--- src/rtl/alu_pkg.sv ---
// Shared definitions for the pipelined EX-stage ALU:
// opcodes, controller states and flag bit positions.
package alu_pkg;

  localparam logic [3:0] OP_ADD  = 4'b0001;
  localparam logic [3:0] OP_SUB  = 4'b0010;
  localparam logic [3:0] OP_MUL  = 4'b0011;
  localparam logic [3:0] OP_AND  = 4'b0100;
  localparam logic [3:0] OP_OR   = 4'b0101;
  localparam logic [3:0] OP_XOR  = 4'b0110;
  localparam logic [3:0] OP_PASS = 4'b0111;
  localparam logic [3:0] OP_ADDI = 4'b1000;
  localparam logic [3:0] OP_SHL  = 4'b1001;

  // flags = {negative, overflow, carry, zero}
  localparam int FLAG_Z = 0;
  localparam int FLAG_C = 1;
  localparam int FLAG_V = 2;
  localparam int FLAG_N = 3;

  typedef enum logic {
    ST_IDLE = 1'b0,
    ST_MUL  = 1'b1
  } state_t;

endpackage

--- src/rtl/alu_mul_iter.sv ---
// Iterative shift-add multiplier, one multiplier bit per cycle.
// product is combinational and holds the final value while done is high.
module alu_mul_iter #(
  parameter int WIDTH = 32
) (
  input  logic                 clk,
  input  logic                 rst,
  input  logic                 start,
  input  logic [WIDTH-1:0]     a,
  input  logic [WIDTH-1:0]     b,
  output logic                 busy,
  output logic                 done,
  output logic [2*WIDTH-1:0]   product
);

  localparam int CNT_W = $clog2(WIDTH);
  localparam logic [CNT_W-1:0] LAST = CNT_W'(WIDTH - 1);

  logic [2*WIDTH-1:0] mcand_reg;
  logic [WIDTH-1:0]   mplier_reg;
  logic [2*WIDTH-1:0] acc_reg;
  logic [2*WIDTH-1:0] acc_next;
  logic [CNT_W-1:0]   count_reg;
  logic               busy_reg;

  assign acc_next = acc_reg + (mplier_reg[0] ? mcand_reg : '0);
  assign busy     = busy_reg;
  // the last iteration's sum is handed out on the same edge it would be stored
  assign done     = busy_reg && (count_reg == LAST);
  assign product  = acc_next;

  always_ff @(posedge clk) begin
    if (rst) begin
      mcand_reg  <= '0;
      mplier_reg <= '0;
      acc_reg    <= '0;
      count_reg  <= '0;
      busy_reg   <= 1'b0;
    end else if (start) begin
      mcand_reg  <= {{WIDTH{1'b0}}, a};
      mplier_reg <= b;
      acc_reg    <= '0;
      count_reg  <= '0;
      busy_reg   <= 1'b1;
    end else if (busy_reg) begin
      acc_reg    <= acc_next;
      mcand_reg  <= mcand_reg << 1;
      mplier_reg <= mplier_reg >> 1;
      count_reg  <= count_reg + 1'b1;
      if (done) busy_reg <= 1'b0;
    end
  end

endmodule

--- src/rtl/ex_alu_pipe.sv ---
// EX-stage ALU with valid/ready handshakes on both sides; single-cycle ops
// stream at full rate, multiply stalls the input for WIDTH cycles.
module ex_alu_pipe
  import alu_pkg::*;
#(
  parameter int WIDTH     = 32,
  parameter int IMM_CONST = 55,
  parameter int SHAMT     = 3
) (
  input  logic             clk,
  input  logic             rst,
  input  logic [WIDTH-1:0] a,
  input  logic [WIDTH-1:0] b,
  input  logic [3:0]       instruction_in,
  input  logic             in_valid,
  output logic             in_ready,
  output logic [WIDTH-1:0] alu_out,
  output logic [3:0]       flags,
  output logic             illegal_op,
  output logic             out_valid,
  input  logic             out_ready
);

  state_t state_reg, state_next;

  logic [WIDTH-1:0] alu_out_reg;
  logic [3:0]       flags_reg;
  logic             illegal_reg;
  logic             out_valid_reg;
  logic [WIDTH-1:0] last_result_reg;

  logic               accept, mul_start, produce;
  logic               mul_busy, mul_done;
  logic [2*WIDTH-1:0] mul_product;

  logic [WIDTH:0]     sum_ext, diff_ext, imm_ext;
  logic [WIDTH-1:0]   imm_val;
  logic [2*WIDTH-1:0] shift_ext;
  logic [WIDTH-1:0]   res_calc;
  logic               carry_calc, ovf_calc, ill_calc;
  logic [3:0]         flags_calc;

  assign in_ready  = (state_reg == ST_IDLE) && !mul_busy && (!out_valid_reg || out_ready);
  assign accept    = in_valid && in_ready;
  assign mul_start = accept && (instruction_in == OP_MUL);
  assign produce   = (accept && (instruction_in != OP_MUL)) ||
                     ((state_reg == ST_MUL) && mul_done);

  alu_mul_iter #(.WIDTH(WIDTH)) u_mul (
    .clk     (clk),
    .rst     (rst),
    .start   (mul_start),
    .a       (a),
    .b       (b),
    .busy    (mul_busy),
    .done    (mul_done),
    .product (mul_product)
  );

  assign imm_val   = WIDTH'(IMM_CONST);
  assign sum_ext   = {1'b0, a} + {1'b0, b};
  assign diff_ext  = {1'b0, a} - {1'b0, b};
  assign imm_ext   = {1'b0, a} + {1'b0, imm_val};
  assign shift_ext = {{WIDTH{1'b0}}, last_result_reg} << SHAMT;

  always_comb begin
    res_calc   = '0;
    carry_calc = 1'b0;
    ovf_calc   = 1'b0;
    ill_calc   = 1'b0;
    if (state_reg == ST_MUL) begin
      res_calc   = mul_product[WIDTH-1:0];
      carry_calc = |mul_product[2*WIDTH-1:WIDTH];
    end else begin
      case (instruction_in)
        OP_ADD: begin
          res_calc   = sum_ext[WIDTH-1:0];
          carry_calc = sum_ext[WIDTH];
          ovf_calc   = (a[WIDTH-1] == b[WIDTH-1]) && (res_calc[WIDTH-1] != a[WIDTH-1]);
        end
        OP_SUB: begin
          res_calc   = diff_ext[WIDTH-1:0];
          carry_calc = diff_ext[WIDTH];
          ovf_calc   = (a[WIDTH-1] != b[WIDTH-1]) && (res_calc[WIDTH-1] != a[WIDTH-1]);
        end
        OP_AND:  res_calc = a & b;
        OP_OR:   res_calc = a | b;
        OP_XOR:  res_calc = a ^ b;
        OP_PASS: res_calc = a;
        OP_ADDI: begin
          res_calc   = imm_ext[WIDTH-1:0];
          carry_calc = imm_ext[WIDTH];
          ovf_calc   = (a[WIDTH-1] == imm_val[WIDTH-1]) && (res_calc[WIDTH-1] != a[WIDTH-1]);
        end
        OP_SHL: begin
          res_calc   = shift_ext[WIDTH-1:0];
          carry_calc = |shift_ext[2*WIDTH-1:WIDTH];
        end
        OP_MUL:  res_calc = '0;
        default: begin
          res_calc = last_result_reg;
          ill_calc = 1'b1;
        end
      endcase
    end

    flags_calc = 4'b0000;
    if (!ill_calc) begin
      flags_calc[FLAG_N] = res_calc[WIDTH-1];
      flags_calc[FLAG_V] = ovf_calc;
      flags_calc[FLAG_C] = carry_calc;
      flags_calc[FLAG_Z] = (res_calc == '0);
    end
  end

  always_comb begin
    state_next = state_reg;
    case (state_reg)
      ST_IDLE: if (mul_start) state_next = ST_MUL;
      ST_MUL:  if (mul_done)  state_next = ST_IDLE;
      default: state_next = ST_IDLE;
    endcase
  end

  always_ff @(posedge clk) begin
    if (rst) begin
      state_reg       <= ST_IDLE;
      alu_out_reg     <= '0;
      flags_reg       <= 4'b0000;
      illegal_reg     <= 1'b0;
      out_valid_reg   <= 1'b0;
      last_result_reg <= '0;
    end else begin
      state_reg <= state_next;
      if (produce) begin
        alu_out_reg     <= res_calc;
        flags_reg       <= flags_calc;
        illegal_reg     <= ill_calc;
        last_result_reg <= res_calc;
      end
      // a new result replaces a consumed one without a bubble
      out_valid_reg <= produce || (out_valid_reg && !out_ready);
    end
  end

  assign alu_out    = alu_out_reg;
  assign flags      = flags_reg;
  assign illegal_op = illegal_reg;
  assign out_valid  = out_valid_reg;

endmodule

--- config.mk ---
export PLATFORM = ihp-sg13g2
export DESIGN_NAME = ex_alu_pipe
export DESIGN_NICKNAME = d
export VERILOG_FILES = /design/src/rtl/alu_pkg.sv /design/src/rtl/alu_mul_iter.sv /design/src/rtl/ex_alu_pipe.sv
export SDC_FILE = /design/constraint.sdc
export NUM_CORES = 1
export LEC_CHECK = 0
export CORE_UTILIZATION = 50
export DETAILED_ROUTE_END_ITERATION = 10
export DONT_BUFFER_PORTS = 1
export PLACE_DENSITY = 0.65
export SLEW_MARGIN = 20
export SYNTH_ARGS = -nofsm -noshare
export SYNTH_HDL_FRONTEND = slang
export SYNTH_HIERARCHICAL = 1
export SYNTH_SLANG_ARGS = --single-unit
--- constraint.sdc ---
create_clock -name clk -period 3.9 [get_ports clk]
set_input_delay 0.585 -clock clk [delete_from_list [all_inputs] [get_ports clk]]
set_output_delay 0.585 -clock clk [all_outputs]
set_load 0.01 [all_outputs]
Word level (Yosys, flattened, before mapping)
Index checks and enable logic that the tools add are counted.
{ "totals": {"out_inout_bits": 39, "ff_bits": 205, "elab_cells": 79} }
{ "classes": {"n_addsub": 5, "n_bitwise": 5, "n_reduce_logical": 23, "eq_ne": 16, "n_mux": 19} }
{ "op_table": {"columns": ["operator", "count"], "rows": [
  ["32-bit case mux with 9 select lines", 1],
  ["32-bit two-way mux", 5],
  ["64-bit adder", 1],
  ["64-bit two-way mux", 1],
  ["32-bit by 32-bit adder with 33-bit output", 1],
  ["32-bit by 6-bit adder with 33-bit output, second input constant", 1],
  ["32-bit by 32-bit subtractor with 33-bit output", 1],
  ["32-bit bitwise AND", 1],
  ["32-bit zero test", 1],
  ["32-bit OR", 1],
  ["32-bit OR reduction", 1],
  ["32-bit XOR", 1],
  ["4-bit by 3-bit equality test with 1-bit output, second input constant", 4],
  ["1-bit logical AND", 11],
  ["9-bit OR reduction", 1],
  ["4-bit by 2-bit equality test with 1-bit output, second input constant", 2],
  ["4-bit equality test, second input constant", 2],
  ["1-bit two-way mux", 8],
  ["5-bit by 1-bit adder with 5-bit output, second input constant", 1],
  ["5-bit equality test, second input constant", 1],
  ["4-bit by 1-bit equality test with 1-bit output, second input constant", 1],
  ["4-bit two-way mux", 1],
  ["1-bit inequality test", 4],
  ["4-bit by 2-bit inequality test with 1-bit output, second input constant", 1],
  ["10 further kinds", 15]
]} }

Longest topological paths before layout
Gate-level depths: netlist (run 1).
{ "depth": {"ltp_word": 7, "mapped_depth": 25, "depth_no_buf": 20} }

By module
Netlist (run 1), hierarchy kept.
{ "by_module_without_submodules": {"columns": ["mod", "n_inst", "area_each_um2", "cells_each"], "rows": [
  ["alu_mul_iter", 1, 26269.9, 2063],
  ["ex_alu_pipe", 1, 15828.7, 1494]
]} }

Worst setup path after synthesis (run 1)
Ideal clock, no wire load.
{ "synth_timing": {"path_kind": "register to register", "startpoint": "register u_mul.mplier_reg[0]", "endpoint": "register flags_reg[0], in the netlist flags[0]", "path_stages_with_launch": 25, "synth_period_minus_slack_ns": 2.953, "path_buffers": 11, "setup_time_ns": 0.129, "arrival_ns": 2.824, "required_time_ns": 3.771, "setup_slack_ns": 0.947, "path_cell_list": "dfrbpq_1 buf_4 buf_2 buf_2 buf_2 buf_2 buf_16 buf_16 buf_8 buf_1 buf_1 buf_2 nand2_1 xnor2_1 nand2b_1 o21ai_1 and3_1 nor2b_1 nand4_1 nor3_1 and4_1 nand4_1 nor4_2 nand4_1 o21ai_1"} }
{ "synth_via": {"elab_chain_cells": 5} }
{ "synth_lines": {"columns": ["element", "line_no", "source"], "rows": [
  ["start, declared", "alu_mul_iter.sv:20", "logic [WIDTH-1:0] mplier_reg;"],
  ["start signal, assigned", "alu_mul_iter.sv:48", "mplier_reg <= mplier_reg >> 1;"],
  ["64-bit two-way mux", "alu_mul_iter.sv:26", "assign acc_next = acc_reg + (mplier_reg[0] ? mcand_reg : '0);"],
  ["64-bit adder", "alu_mul_iter.sv:26", null],
  ["via mul_product[0]", "ex_alu_pipe.sv:34", "logic [2*WIDTH-1:0] mul_product;"],
  ["32-bit two-way mux", "ex_alu_pipe.sv:71", "if (state_reg == ST_MUL) begin"],
  ["32-bit zero test", "ex_alu_pipe.sv:112", "flags_calc[FLAG_Z] = (res_calc == '0);"],
  ["4-bit two-way mux", "ex_alu_pipe.sv:108", "if (!ill_calc) begin"],
  ["end signal, assigned", "ex_alu_pipe.sv:137", "flags_reg <= flags_calc;"],
  ["end, declared", "ex_alu_pipe.sv:27", "logic [3:0] flags_reg;"]
]} }
The timed path passes the listed nets, and every way through them passes these cells.
A chain may end at the register's enable or synchronous reset.

Final worst setup path (run 1)
{ "layout_timing": {"startpoint": "register u_mul.mplier_reg[0]", "endpoint": "register flags_reg[1], in the netlist flags[1]"} }
{ "layout_via": {"elab_chain_cells": 5} }
{ "layout_lines": {"columns": ["element", "line_no", "source"], "rows": [
  ["64-bit two-way mux", "alu_mul_iter.sv:26", null],
  ["64-bit adder", "alu_mul_iter.sv:26", null],
  ["via mul_product[47]", "ex_alu_pipe.sv:34", null],
  ["32-bit OR reduction", "ex_alu_pipe.sv:73", "carry_calc = |mul_product[2*WIDTH-1:WIDTH];"],
  ["1-bit two-way mux", "ex_alu_pipe.sv:71", null],
  ["4-bit two-way mux", "ex_alu_pipe.sv:108", null]
]} }
The timed path passes the listed nets, and every way through them passes these cells.

==> flow_summary.json, run 1 <==
{
  "status": "complete, no violations",
  "max_freq_ghz": 0.2866,
  "ctsHoldBuffers": 0,
  "grt_pass1_wl_um": 161900,
  "ant_nets": 0,
  "ys_types": 44,
  "max-cap-violations": 0,
  "ys_seq_area_share_pct": 23.86,
  "cts_num_sinks": 205,
  "cts_tree": "built",
  "die_area_um2": 105700,
  "crit_required_ns": 4.04,
  "ys_warn_count": 4,
  "netlist_instances": 3557,
  "viasPerCell": 6.927,
  "p_int_mw": 4.401,
  "setup_viol": 0,
  "setup_ws_ns": 0.4103,
  "max_slew_margin_pct": 62.51,
  "drt-wirelength-per-cell_um": 29.36,
  "switching_power_mw": 1.173,
  "power_switching_share_pct": 21.03,
  "portBuffers": 0,
  "synth_seq_cells": 205,
  "synth.avg_cell_area_um2": 11.84,
  "htreeDepth": 2,
  "layout.cells.non_filler": 3654,
  "timing_worst_setup_path_type": "reg2reg",
  "start_util_pct": 50.55,
  "grt_pass1_vias": 23360,
  "rsz0062_at_grt": "no",
  "crit_fanout": 6,
  "pwr-share-seq_pct": 53.0,
  "syn_area_um2": 42100,
  "antenna_cells": 0,
  "finalHoldViolations": 0,
  "worstSetupEndpointType": "flip-flop",
  "dp_cells": 3615,
  "r2r_slack_ns": 0.41,
  "startpoint_type": "flip-flop",
  "drc": 0,
  "root_buffer": "buf_16",
  "vdd_drop_max_uv": 5882,
  "taps": 0,
  "period_share_pct": 89.48,
  "drive_gt1_share_pct": 1.861,
  "leakage_nw": 2622,
  "die_h_um": 325.2,
  "clock_skew_ns": 0.01057,
  "grt_overflow": 0,
  "clk_latency_ns": 0.27,
  "post-dp-hpwl_um": 85370,
  "first_iter_violations": 2204,
  "fp.coreArea_um2": 83290,
  "vias": 25310,
  "clkPwrFrac_pct": 34.6,
  "final_max_slew_viol_count": 0,
  "p_total_mw": 5.577,
  "core.rowCount": 76,
  "antenna_found_initial": 0,
  "fin_crit_ns": 3.490,
  "firstDrtPassIters": 5,
  "finalSetupTns_ns": 0,
  "die_w_um": 325.2,
  "path_clk_slew_ns": 0.03,
  "drv_fanout": 0,
  "gp_congestion": 0.5489,
  "drt_wl_total_um": 107300,
  "cp.arrival_ns": 3.63,
  "cts_buffers": 31,
  "synth_ff_type": "dfrbpq_1",
  "cts_buffer_depth": 3,
  "syn2layout_area_growth_pct": 2.689,
  "pwr-share-comb_pct": 12.4,
  "grt_max_degree": 102,
  "final_net_count": 3725,
  "hold_path_class": "reg2reg",
  "tightest_slew_ns": 0.9400,
  "grt_usage_pct": 12.77,
  "num_io_pins": 111,
  "power_density_nw_per_um2": 129.0,
  "place_ws_ns": 0.3315
}
cells in the final DEF, fill, tap and decap left out, types with 32 or more instances in the layout:
master,instances
nand4_1,42
nor3_1,102
mux2_1,70
and2_1,78
buf_16,33
tiehi,205
a221oi_1,101
a21o_1,49
a22oi_1,121
buf_1,254
xor2_1,117
dfrbpq_1,205
inv_1,125
a21oi_1,301
nor2b_1,118
nand2_1,499
nor2_1,350
nand2b_1,61
nand3_1,122
nor4_1,32
or2_1,40
xnor2_1,137
o21ai_1,387
critical path, cell delays in order (launching register included):
cell,delay (ns)
dfrbpq_1,0.21
buf_1,0.13
buf_1,0.15
nand2_1,0.13
a221oi_1,0.21
nand4_1,0.23
a21o_1,0.22
a21o_1,0.18
a221oi_1,0.19
nand2b_1,0.17
a21oi_1,0.09
o21ai_1,0.10
a22oi_1,0.09
xnor2_1,0.15
xnor2_1,0.13
nor4_1,0.22
nand4_1,0.14
nor4_1,0.26
nand4_1,0.20
nor2_1,0.09
nor4_1,0.06
repair_timing:
action	CTS	global route
setup buffers	0	5
resized for setup	0	0
endpoints found under the setup margin	0	1
path summary, 6_finish.rpt:
path                                     startpoint                end  cells past startpoint
worst max-delay path            u_mul/mplier_reg[0]           flags[1]                     20
worst min-delay path              u_mul/acc_reg[25]  u_mul/acc_reg[25]                      2
worst max register to register  u_mul/mplier_reg[0]           flags[1]                     20
worst min register to register    u_mul/acc_reg[25]  u_mul/acc_reg[25]                      2
cell usage after synthesis, types with 9 or more instances:
cell type / n / area (um2)
nor2_1: 350 / 2540
dfrbpq_1: 205 / 10040
buf_1: 305 / 2214
a21o_1: 49 / 622.3
xnor2_1: 137 / 1989
buf_2: 52 / 471.7
nor2b_1: 118 / 1070
or3_1: 23 / 292.1
and3_1: 20 / 254.0
inv_1: 125 / 680.4
and4_1: 9 / 130.6
a22oi_1: 121 / 1313
nand4_1: 42 / 457.2
xor2_1: 117 / 1698
and2_1: 78 / 707.6
buf_4: 19 / 275.8
nand3_1: 122 / 1107
a221oi_1: 101 / 1466
buf_8: 20 / 471.7
o21ai_1: 387 / 3511
or4_1: 10 / 145.2
nor4_1: 32 / 348.4
or2_1: 40 / 362.9
a21oi_1: 301 / 2731
nand2_1: 499 / 3622
nor3_1: 102 / 925.3
mux2_1: 70 / 1270
nand2b_1: 61 / 553.4
per-layer routing:
metal	vias to the layer above	GRT usage [%]	wire length, um
Metal5	-	0.1835	577
Metal4	55	0.8948	10140
Metal3	1371	19.56	46170
Metal2	11620	31.70	50400
Metal1	12260	-	-
per-stage QoR:
step	util, %	instance area, um2	hold WS, ns
final	51.91	43240	0.3047
after global routing	51.91	43240	0.3315
after CTS	51.86	43200	0.3025
after detailed placement	50.04	41680	0.2956
after global placement	50.04	41680	0.2928
after floorplan	-	43580	0.2866
power by group through the flow:
stage / Sequential [mW] / Combinational, mW / Clock, mW
2_1_floorplan: 2.95 / 0.598 / 0
3_3_place_gp: 2.98 / 0.656 / 0
3_5_place_dp: 2.98 / 0.667 / 0
4_1_cts: 2.95 / 0.670 / 1.95
5_1_grt: 2.96 / 0.753 / 2.03
6_report: 2.95 / 0.692 / 1.93
logic make-up (layout without fill, tap and decap cells):
kind of cell,after synthesis,after routing,share of synthesized area [%]
other,2,205,0.03448
DFF,205,205,23.86
xor gates and xnor gates,254,254,8.758
AOI/OAI and AO/OA,965,965,23.11
muxes,71,71,3.064
buffers and inverters,530,424,10.66
and+or+nand+nor,1530,1530,30.52
cell type report:
| class | instances | area (um2) |
|---|---|---|
| fillers | 5117 | 40050 |
| repair buffers | 264 | 1934 |
| clock buffers | 34 | 1520 |
| flip-flops and latches | 205 | 10040 |
| multi-input cells | 2820 | 27560 |
| tie cells | 205 | 1488 |
| inverters | 126 | 691.3 |
No activity file was read; power rests on OpenSTA's default activity.
==> run 2, diff against run 1 <==
Settings changed: CELL_PAD_IN_SITES_DETAIL_PLACEMENT set to 0, CELL_PAD_IN_SITES_GLOBAL_PLACEMENT set to 2, CORE_UTILIZATION 50 to 41, PLACE_DENSITY 0.65 to unset, PLACE_DENSITY_LB_ADDON set to 0.1.
==> run 2 against run 1 <==
Critical path depth is the same; clock skew is essentially flat; final area grew 0.63%; largest cell class unchanged; setup slack lost 0.011 ns; power grew 0.94%; combinational power grew 3.0%; flip-flop and latch count is the same; first-iteration DRC count shrank 25%; clock-buffer cell count is the same; utilization shrank 9.1 points; sequential share of layout area shrank 0.14 points; routed wire length grew 6.6%.
==> flow_summary.json, run 2 (same netlist as run 1, synthesis figures left out) <==
{
  "timing_worst_setup_path_type": "reg2reg",
  "finalHoldViolations": 0,
  "start_util_pct": 41.42,
  "cp.arrival_ns": 3.64,
  "clock_skew_ns": 0.01024,
  "antenna_found_initial": 0,
  "finalCoreUtilization_pct": 42.80,
  "finalSetupTns_ns": 0,
  "cts_tree": "built",
  "crit_required_ns": 4.04,
  "cts_num_sinks": 205,
  "drc": 0,
  "crit_chain": "buf_2, buf_1, nand2_1, xor2_1, nor3_1, and4_2, a22oi_1, nor2b_2, o21ai_1, nor2b_1, o21ai_1, a21oi_1, xor2_1, xnor2_1, nor4_1, nand4_1, nor4_1, nand4_1, nor2_1, nor4_1",
  "post_dp_cell_area_um2": 41810,
  "core.rowCount": 84,
  "portBuffers": 0,
  "postLayoutCellArea_um2": 43510,
  "viasPerCell": 6.718,
  "power_density_nw_per_um2": 129.4,
  "syn2layout_area_growth_pct": 3.331,
  "max-cap-violations": 0,
  "startpoint_type": "flip-flop",
  "dp_cells": 3628,
  "drt-wirelength-per-cell_um": 31.08,
  "timing.rr.start": "u_mul/mplier_reg[0]",
  "root_buffer": "buf_16",
  "grt_overflow": 0,
  "slowest_stage": "nor3_1",
  "vias": 24720,
  "max_freq_ghz": 0.2857,
  "worstSetupEndpointType": "flip-flop",
  "leakage_nw": 3731,
  "die_area_um2": 126300,
  "crit_top_cell": "nor4_1",
  "antenna_cells": 0,
  "cts_buffer_depth": 3,
  "clk_latency_ns": 0.27,
  "r2r_slack_ns": 0.40,
  "ant_nets": 0,
  "die_w_um": 355.5,
  "hold_path_class": "reg2reg",
  "setup_viol": 0,
  "r2r_end": "flags[1]",
  "drv_fanout": 0,
  "firstDrtPassIters": 7,
  "post-dp-hpwl_um": 91060,
  "final_common_cell": "nand2_1",
  "fp.coreArea_um2": 101700,
  "drt_wl_total_um": 114400,
  "p_total_mw": 5.630,
  "die_h_um": 355.5,
  "gp_congestion": 0.5480,
  "hold_path_end": "u_mul/acc_reg[41]",
  "crit_fanout": 7,
  "worst-r2r-cell-count": 20,
  "status": "complete, no violations",
  "hold_path.startpoint": "u_mul/acc_reg[41]",
  "num_io_pins": 111,
  "tightest_slew_ns": 0.7091,
  "path_buf_inv": 2,
  "htreeDepth": 2,
  "path_clk_slew_ns": 0.03,
  "layout_common_cells": "nand2_1 (499), o21ai_1 (387), nor2_1 (350), a21oi_1 (301), buf_1 (267)",
  "grt_usage_pct": 11.45,
  "max_slew_margin_pct": 71.72,
  "cp.depth": 20,
  "grt_max_degree": 102,
  "critical-path-top-delay-family": "simple AND/OR/NAND/NOR gates",
  "vdd_drop_max_uv": 5397,
  "final_net_count": 3751,
  "layout.cells.non_filler": 3680,
  "cts_buffers": 31,
  "taps": 0,
  "first_iter_violations": 1656,
  "critPathMaxStageDelay_ns": 0.25,
  "fin_crit_ns": 3.500,
  "ctsHoldBuffers": 0,
  "final_max_slew_viol_count": 0,
  "grt_pass1_wl_um": 170900,
  "min_path_cells": 2,
  "grt_pass1_vias": 23960,
  "drive_gt1_share_pct": 2.283,
  "period_share_pct": 89.75
}
==> run 2: worst max path at each step <==
| stage | from | to | slack [ns] |
|---|---|---|---|
| final | u_mul/mplier_reg[0] | flags[1] | 0.40 |
| after global routing | u_mul/mplier_reg[0] | flags[1] | -0.001 |
| after CTS | u_mul/mplier_reg[0] | flags[1] | 0.18 |
| after detailed placement | u_mul/mplier_reg[0] | flags[1] | 0.21 |
| after global placement | u_mul/mplier_reg[0] | flags[1] | 0.25 |
| after floorplan | u_mul/mplier_reg[0] | flags[0] | 0.95 |
==> run 2: power by group <==
group          internal (mW)  total, mW  switching (mW)
logic                  0.253      0.713           0.460
clock network           1.25       1.97           0.716
registers               2.90       2.95          0.0450
==> run 2: worst reg2reg max path: stages, from the launching register on <==
cell	delay (ns)
dfrbpq_1	0.24
buf_2	0.16
buf_1	0.12
nand2_1	0.11
xor2_1	0.16
nor3_1	0.25
and4_2	0.24
a22oi_1	0.14
nor2b_2	0.10
o21ai_1	0.08
nor2b_1	0.13
o21ai_1	0.26
a21oi_1	0.14
xor2_1	0.14
xnor2_1	0.11
nor4_1	0.24
nand4_1	0.23
nor4_1	0.19
nand4_1	0.18
nor2_1	0.11
nor4_1	0.06
==> run 2: cell type report <==
class	instances	area [um2]
Fill cell	6675	58150
Tie cell	205	1488
Inverter	126	691.3
Multi-Input combinational cell	2820	27580
Clock buffer	34	1520
Timing Repair Buffer	290	2183
Sequential cell	205	10040
==> run 2: layer usage <==
layer / up-vias / routed length [um] / GRT usage (%)
Metal5: - / 51 / 0
Metal4: 10 / 5234 / 0.3441
Metal3: 842 / 53440 / 19.22
Metal2: 11560 / 55660 / 26.93
Metal1: 12320 / - / -
==> run 2: per-stage QoR <==
stage / hold WS [ns] / setup slack [ns]
after floorplan: 0.2866 / 0.9470
after global placement: 0.2966 / 0.2459
after detailed placement: 0.2974 / 0.2139
after CTS: 0.3045 / 0.1798
after global routing: 0.3350 / -0.001384
final: 0.3053 / 0.3996
==> run 2: repair_timing <==
action                                  4_1_cts  5_1_grt
endpoints found under the setup margin        0        1
hold endpoints to repair                      0        0
setup buffers                                 0       18
resized for setup                             0        5
==> run 3, diff against run 2 <==
Settings changed: CORE_ASPECT_RATIO set to 0.5.
==> run 3 against run 2 <==
Routed wire length up 0.72%; register-to-register slack better by 0.03 ns; critical endpoint unchanged; via count down 2.6%; power about the same; highest routed layer unchanged; combinational power down 2%; die area up 1.1%; maximum frequency up 0.73%; sequential share of layout area up 0.064 points; first-iteration DRC count down 21%; final area down 0.28%; sequential power about the same.
==> flow_summary.json, run 3 (same netlist as run 1, synthesis figures left out) <==
{
  "core.rowCount": 59,
  "final_net_count": 3737,
  "cts_tree": "built",
  "max_freq_ghz": 0.2878,
  "die_h_um": 261.6,
  "finalSetupTns_ns": 0,
  "post-dp-hpwl_um": 91580,
  "clk_latency_ns": 0.27,
  "period_share_pct": 89.10,
  "antenna_found_initial": 0,
  "crit_fanout": 8,
  "cts_buffers": 31,
  "die_area_um2": 127700,
  "syn2layout_area_growth_pct": 3.047,
  "num_io_pins": 111,
  "max-cap-violations": 0,
  "wl_metal4_um": 3720,
  "vias": 24070,
  "power_density_nw_per_um2": 129.7,
  "portBuffers": 0,
  "antenna_cells": 0,
  "rsz0062_at_grt": "no",
  "final_common_cell": "nand2_1",
  "dp_cells": 3622,
  "timing.rr.start": "u_mul/mplier_reg[0]",
  "hold_path_end": "u_mul/mcand_reg[37]",
  "min_path_cells": 2,
  "cp.arrival_ns": 3.61,
  "first_iter_violations": 1312,
  "vdd_drop_max_uv": 14970,
  "worst-r2r-cell-count": 22,
  "grt_usage_pct": 11.38,
  "path_clk_slew_ns": 0.03,
  "die_w_um": 488.2,
  "hold_path_class": "reg2reg",
  "crit_required_ns": 4.04,
  "setup_viol": 0,
  "r2r_end": "flags[1]",
  "drc": 0,
  "grt_overflow": 0,
  "drv_fanout": 0,
  "drive_gt1_share_pct": 2.128,
  "drt_wl_total_um": 115200,
  "ant_nets": 0,
  "status": "complete, no violations",
  "clock_skew_ns": 0.01275,
  "worstSetupEndpointType": "flip-flop",
  "root_buffer": "buf_16",
  "leakage_nw": 3692,
  "viasPerCell": 6.565,
  "finalHoldViolations": 0,
  "tightest_slew_ns": 1.091,
  "timing_worst_setup_path_type": "reg2reg",
  "grt_max_degree": 102,
  "cts_buffer_depth": 3,
  "hold_path.startpoint": "u_mul/mcand_reg[36]",
  "grt_pass1_vias": 24110,
  "metal2_usage_pct": 24.25,
  "fp.coreArea_um2": 100900,
  "fin_crit_ns": 3.475,
  "cts_num_sinks": 205,
  "layout.cells.non_filler": 3666,
  "layout_common_cells": "nand2_1 (499), o21ai_1 (387), nor2_1 (350), a21oi_1 (301), buf_1 (259)",
  "dr_wl_metal3_um": 58120,
  "regArea_um2": 10040,
  "metal3_usage_pct": 21.19,
  "start_util_pct": 41.71,
  "drt-wirelength-per-cell_um": 31.43,
  "grt.metal4_usage_pct": 0.2214,
  "taps": 0,
  "max_slew_margin_pct": 56.49,
  "htreeDepth": 2,
  "startpoint_type": "flip-flop",
  "multiInputGateArea_um2": 27580,
  "r2r_slack_ns": 0.43,
  "busiest_layer": "Metal2",
  "firstDrtPassIters": 5,
  "final_max_slew_viol_count": 0,
  "grt_pass1_wl_um": 172300,
  "n_fill_cell": 6623,
  "gp_congestion": 0.4776,
  "wl_metal2_um": 53310
}
[run 3: how the worst max path moves through the flow]
stage / start / to / slack, ns
floorplan: u_mul/mplier_reg[0] / flags[0] / 0.95
global placement: u_mul/mplier_reg[0] / flags[1] / 0.29
detailed placement: u_mul/mplier_reg[0] / flags[1] / 0.21
CTS: u_mul/mplier_reg[0] / flags[1] / 0.17
global route: u_mul/mplier_reg[0] / flags[1] / 0.04
finish: u_mul/mplier_reg[0] / flags[1] / 0.43
[run 3: metrics by stage]
stage	worst slack, ns	cell area, um2	hold WS, ns	util, %	power [mW]
after floorplan	0.9470	43580	0.2866	-	3.543
final	0.4251	43390	0.3108	42.98	5.625
after global placement	0.2853	41770	0.2985	41.37	3.653
after CTS	0.1699	43290	0.3163	42.88	5.633
after global routing	0.04095	43390	0.3312	42.98	5.815
after detailed placement	0.2065	41770	0.3052	41.37	3.656
[run 3: layout make-up]
class,instances,area share [%]
tie,205,3.429
timing repair buffer,276,4.755
multi-input combinational,2820,63.57
sequential,205,23.15
clock buffer,34,3.505
inverter,126,1.593
[run 3: power breakdown]
group | total [mW] | switching (mW) | internal [mW]
clock | 1.97 | 0.722 | 1.25
combinational | 0.702 | 0.449 | 0.252
sequential | 2.95 | 0.0470 | 2.90
[run 3: metal layers]
metal	part of all wire (%)	vias to the layer above
Metal2	46	11200
Metal1	-	12270
Metal5	0.045	-
Metal3	50	579
Metal4	3.2	10
[run 3: worst max-delay path, cell delays in order, from the launching register on]
cell and delay, ns:
dfrbpq_1 0.23, buf_2 0.17, buf_1 0.18, nand2_1 0.14
xor2_1 0.17, nor2_1 0.09, nand3_1 0.16, nor2b_2 0.12
nand4_1 0.13, o21ai_1 0.16, nand2_1 0.08, nand3b_1 0.09
a22oi_1 0.11, o21ai_1 0.24, a21oi_1 0.13, xnor2_1 0.15
xnor2_1 0.11, nor4_1 0.20, nand4_1 0.18, nor4_2 0.17
nand4_1 0.17, nor2_1 0.10, nor4_1 0.06
[run 3: timing repair]
item	CTS	global route
resized for setup	0	5
hold endpoints to repair	0	0
endpoints found under the setup margin	0	1
hold buffers	0	0
setup buffers	0	10
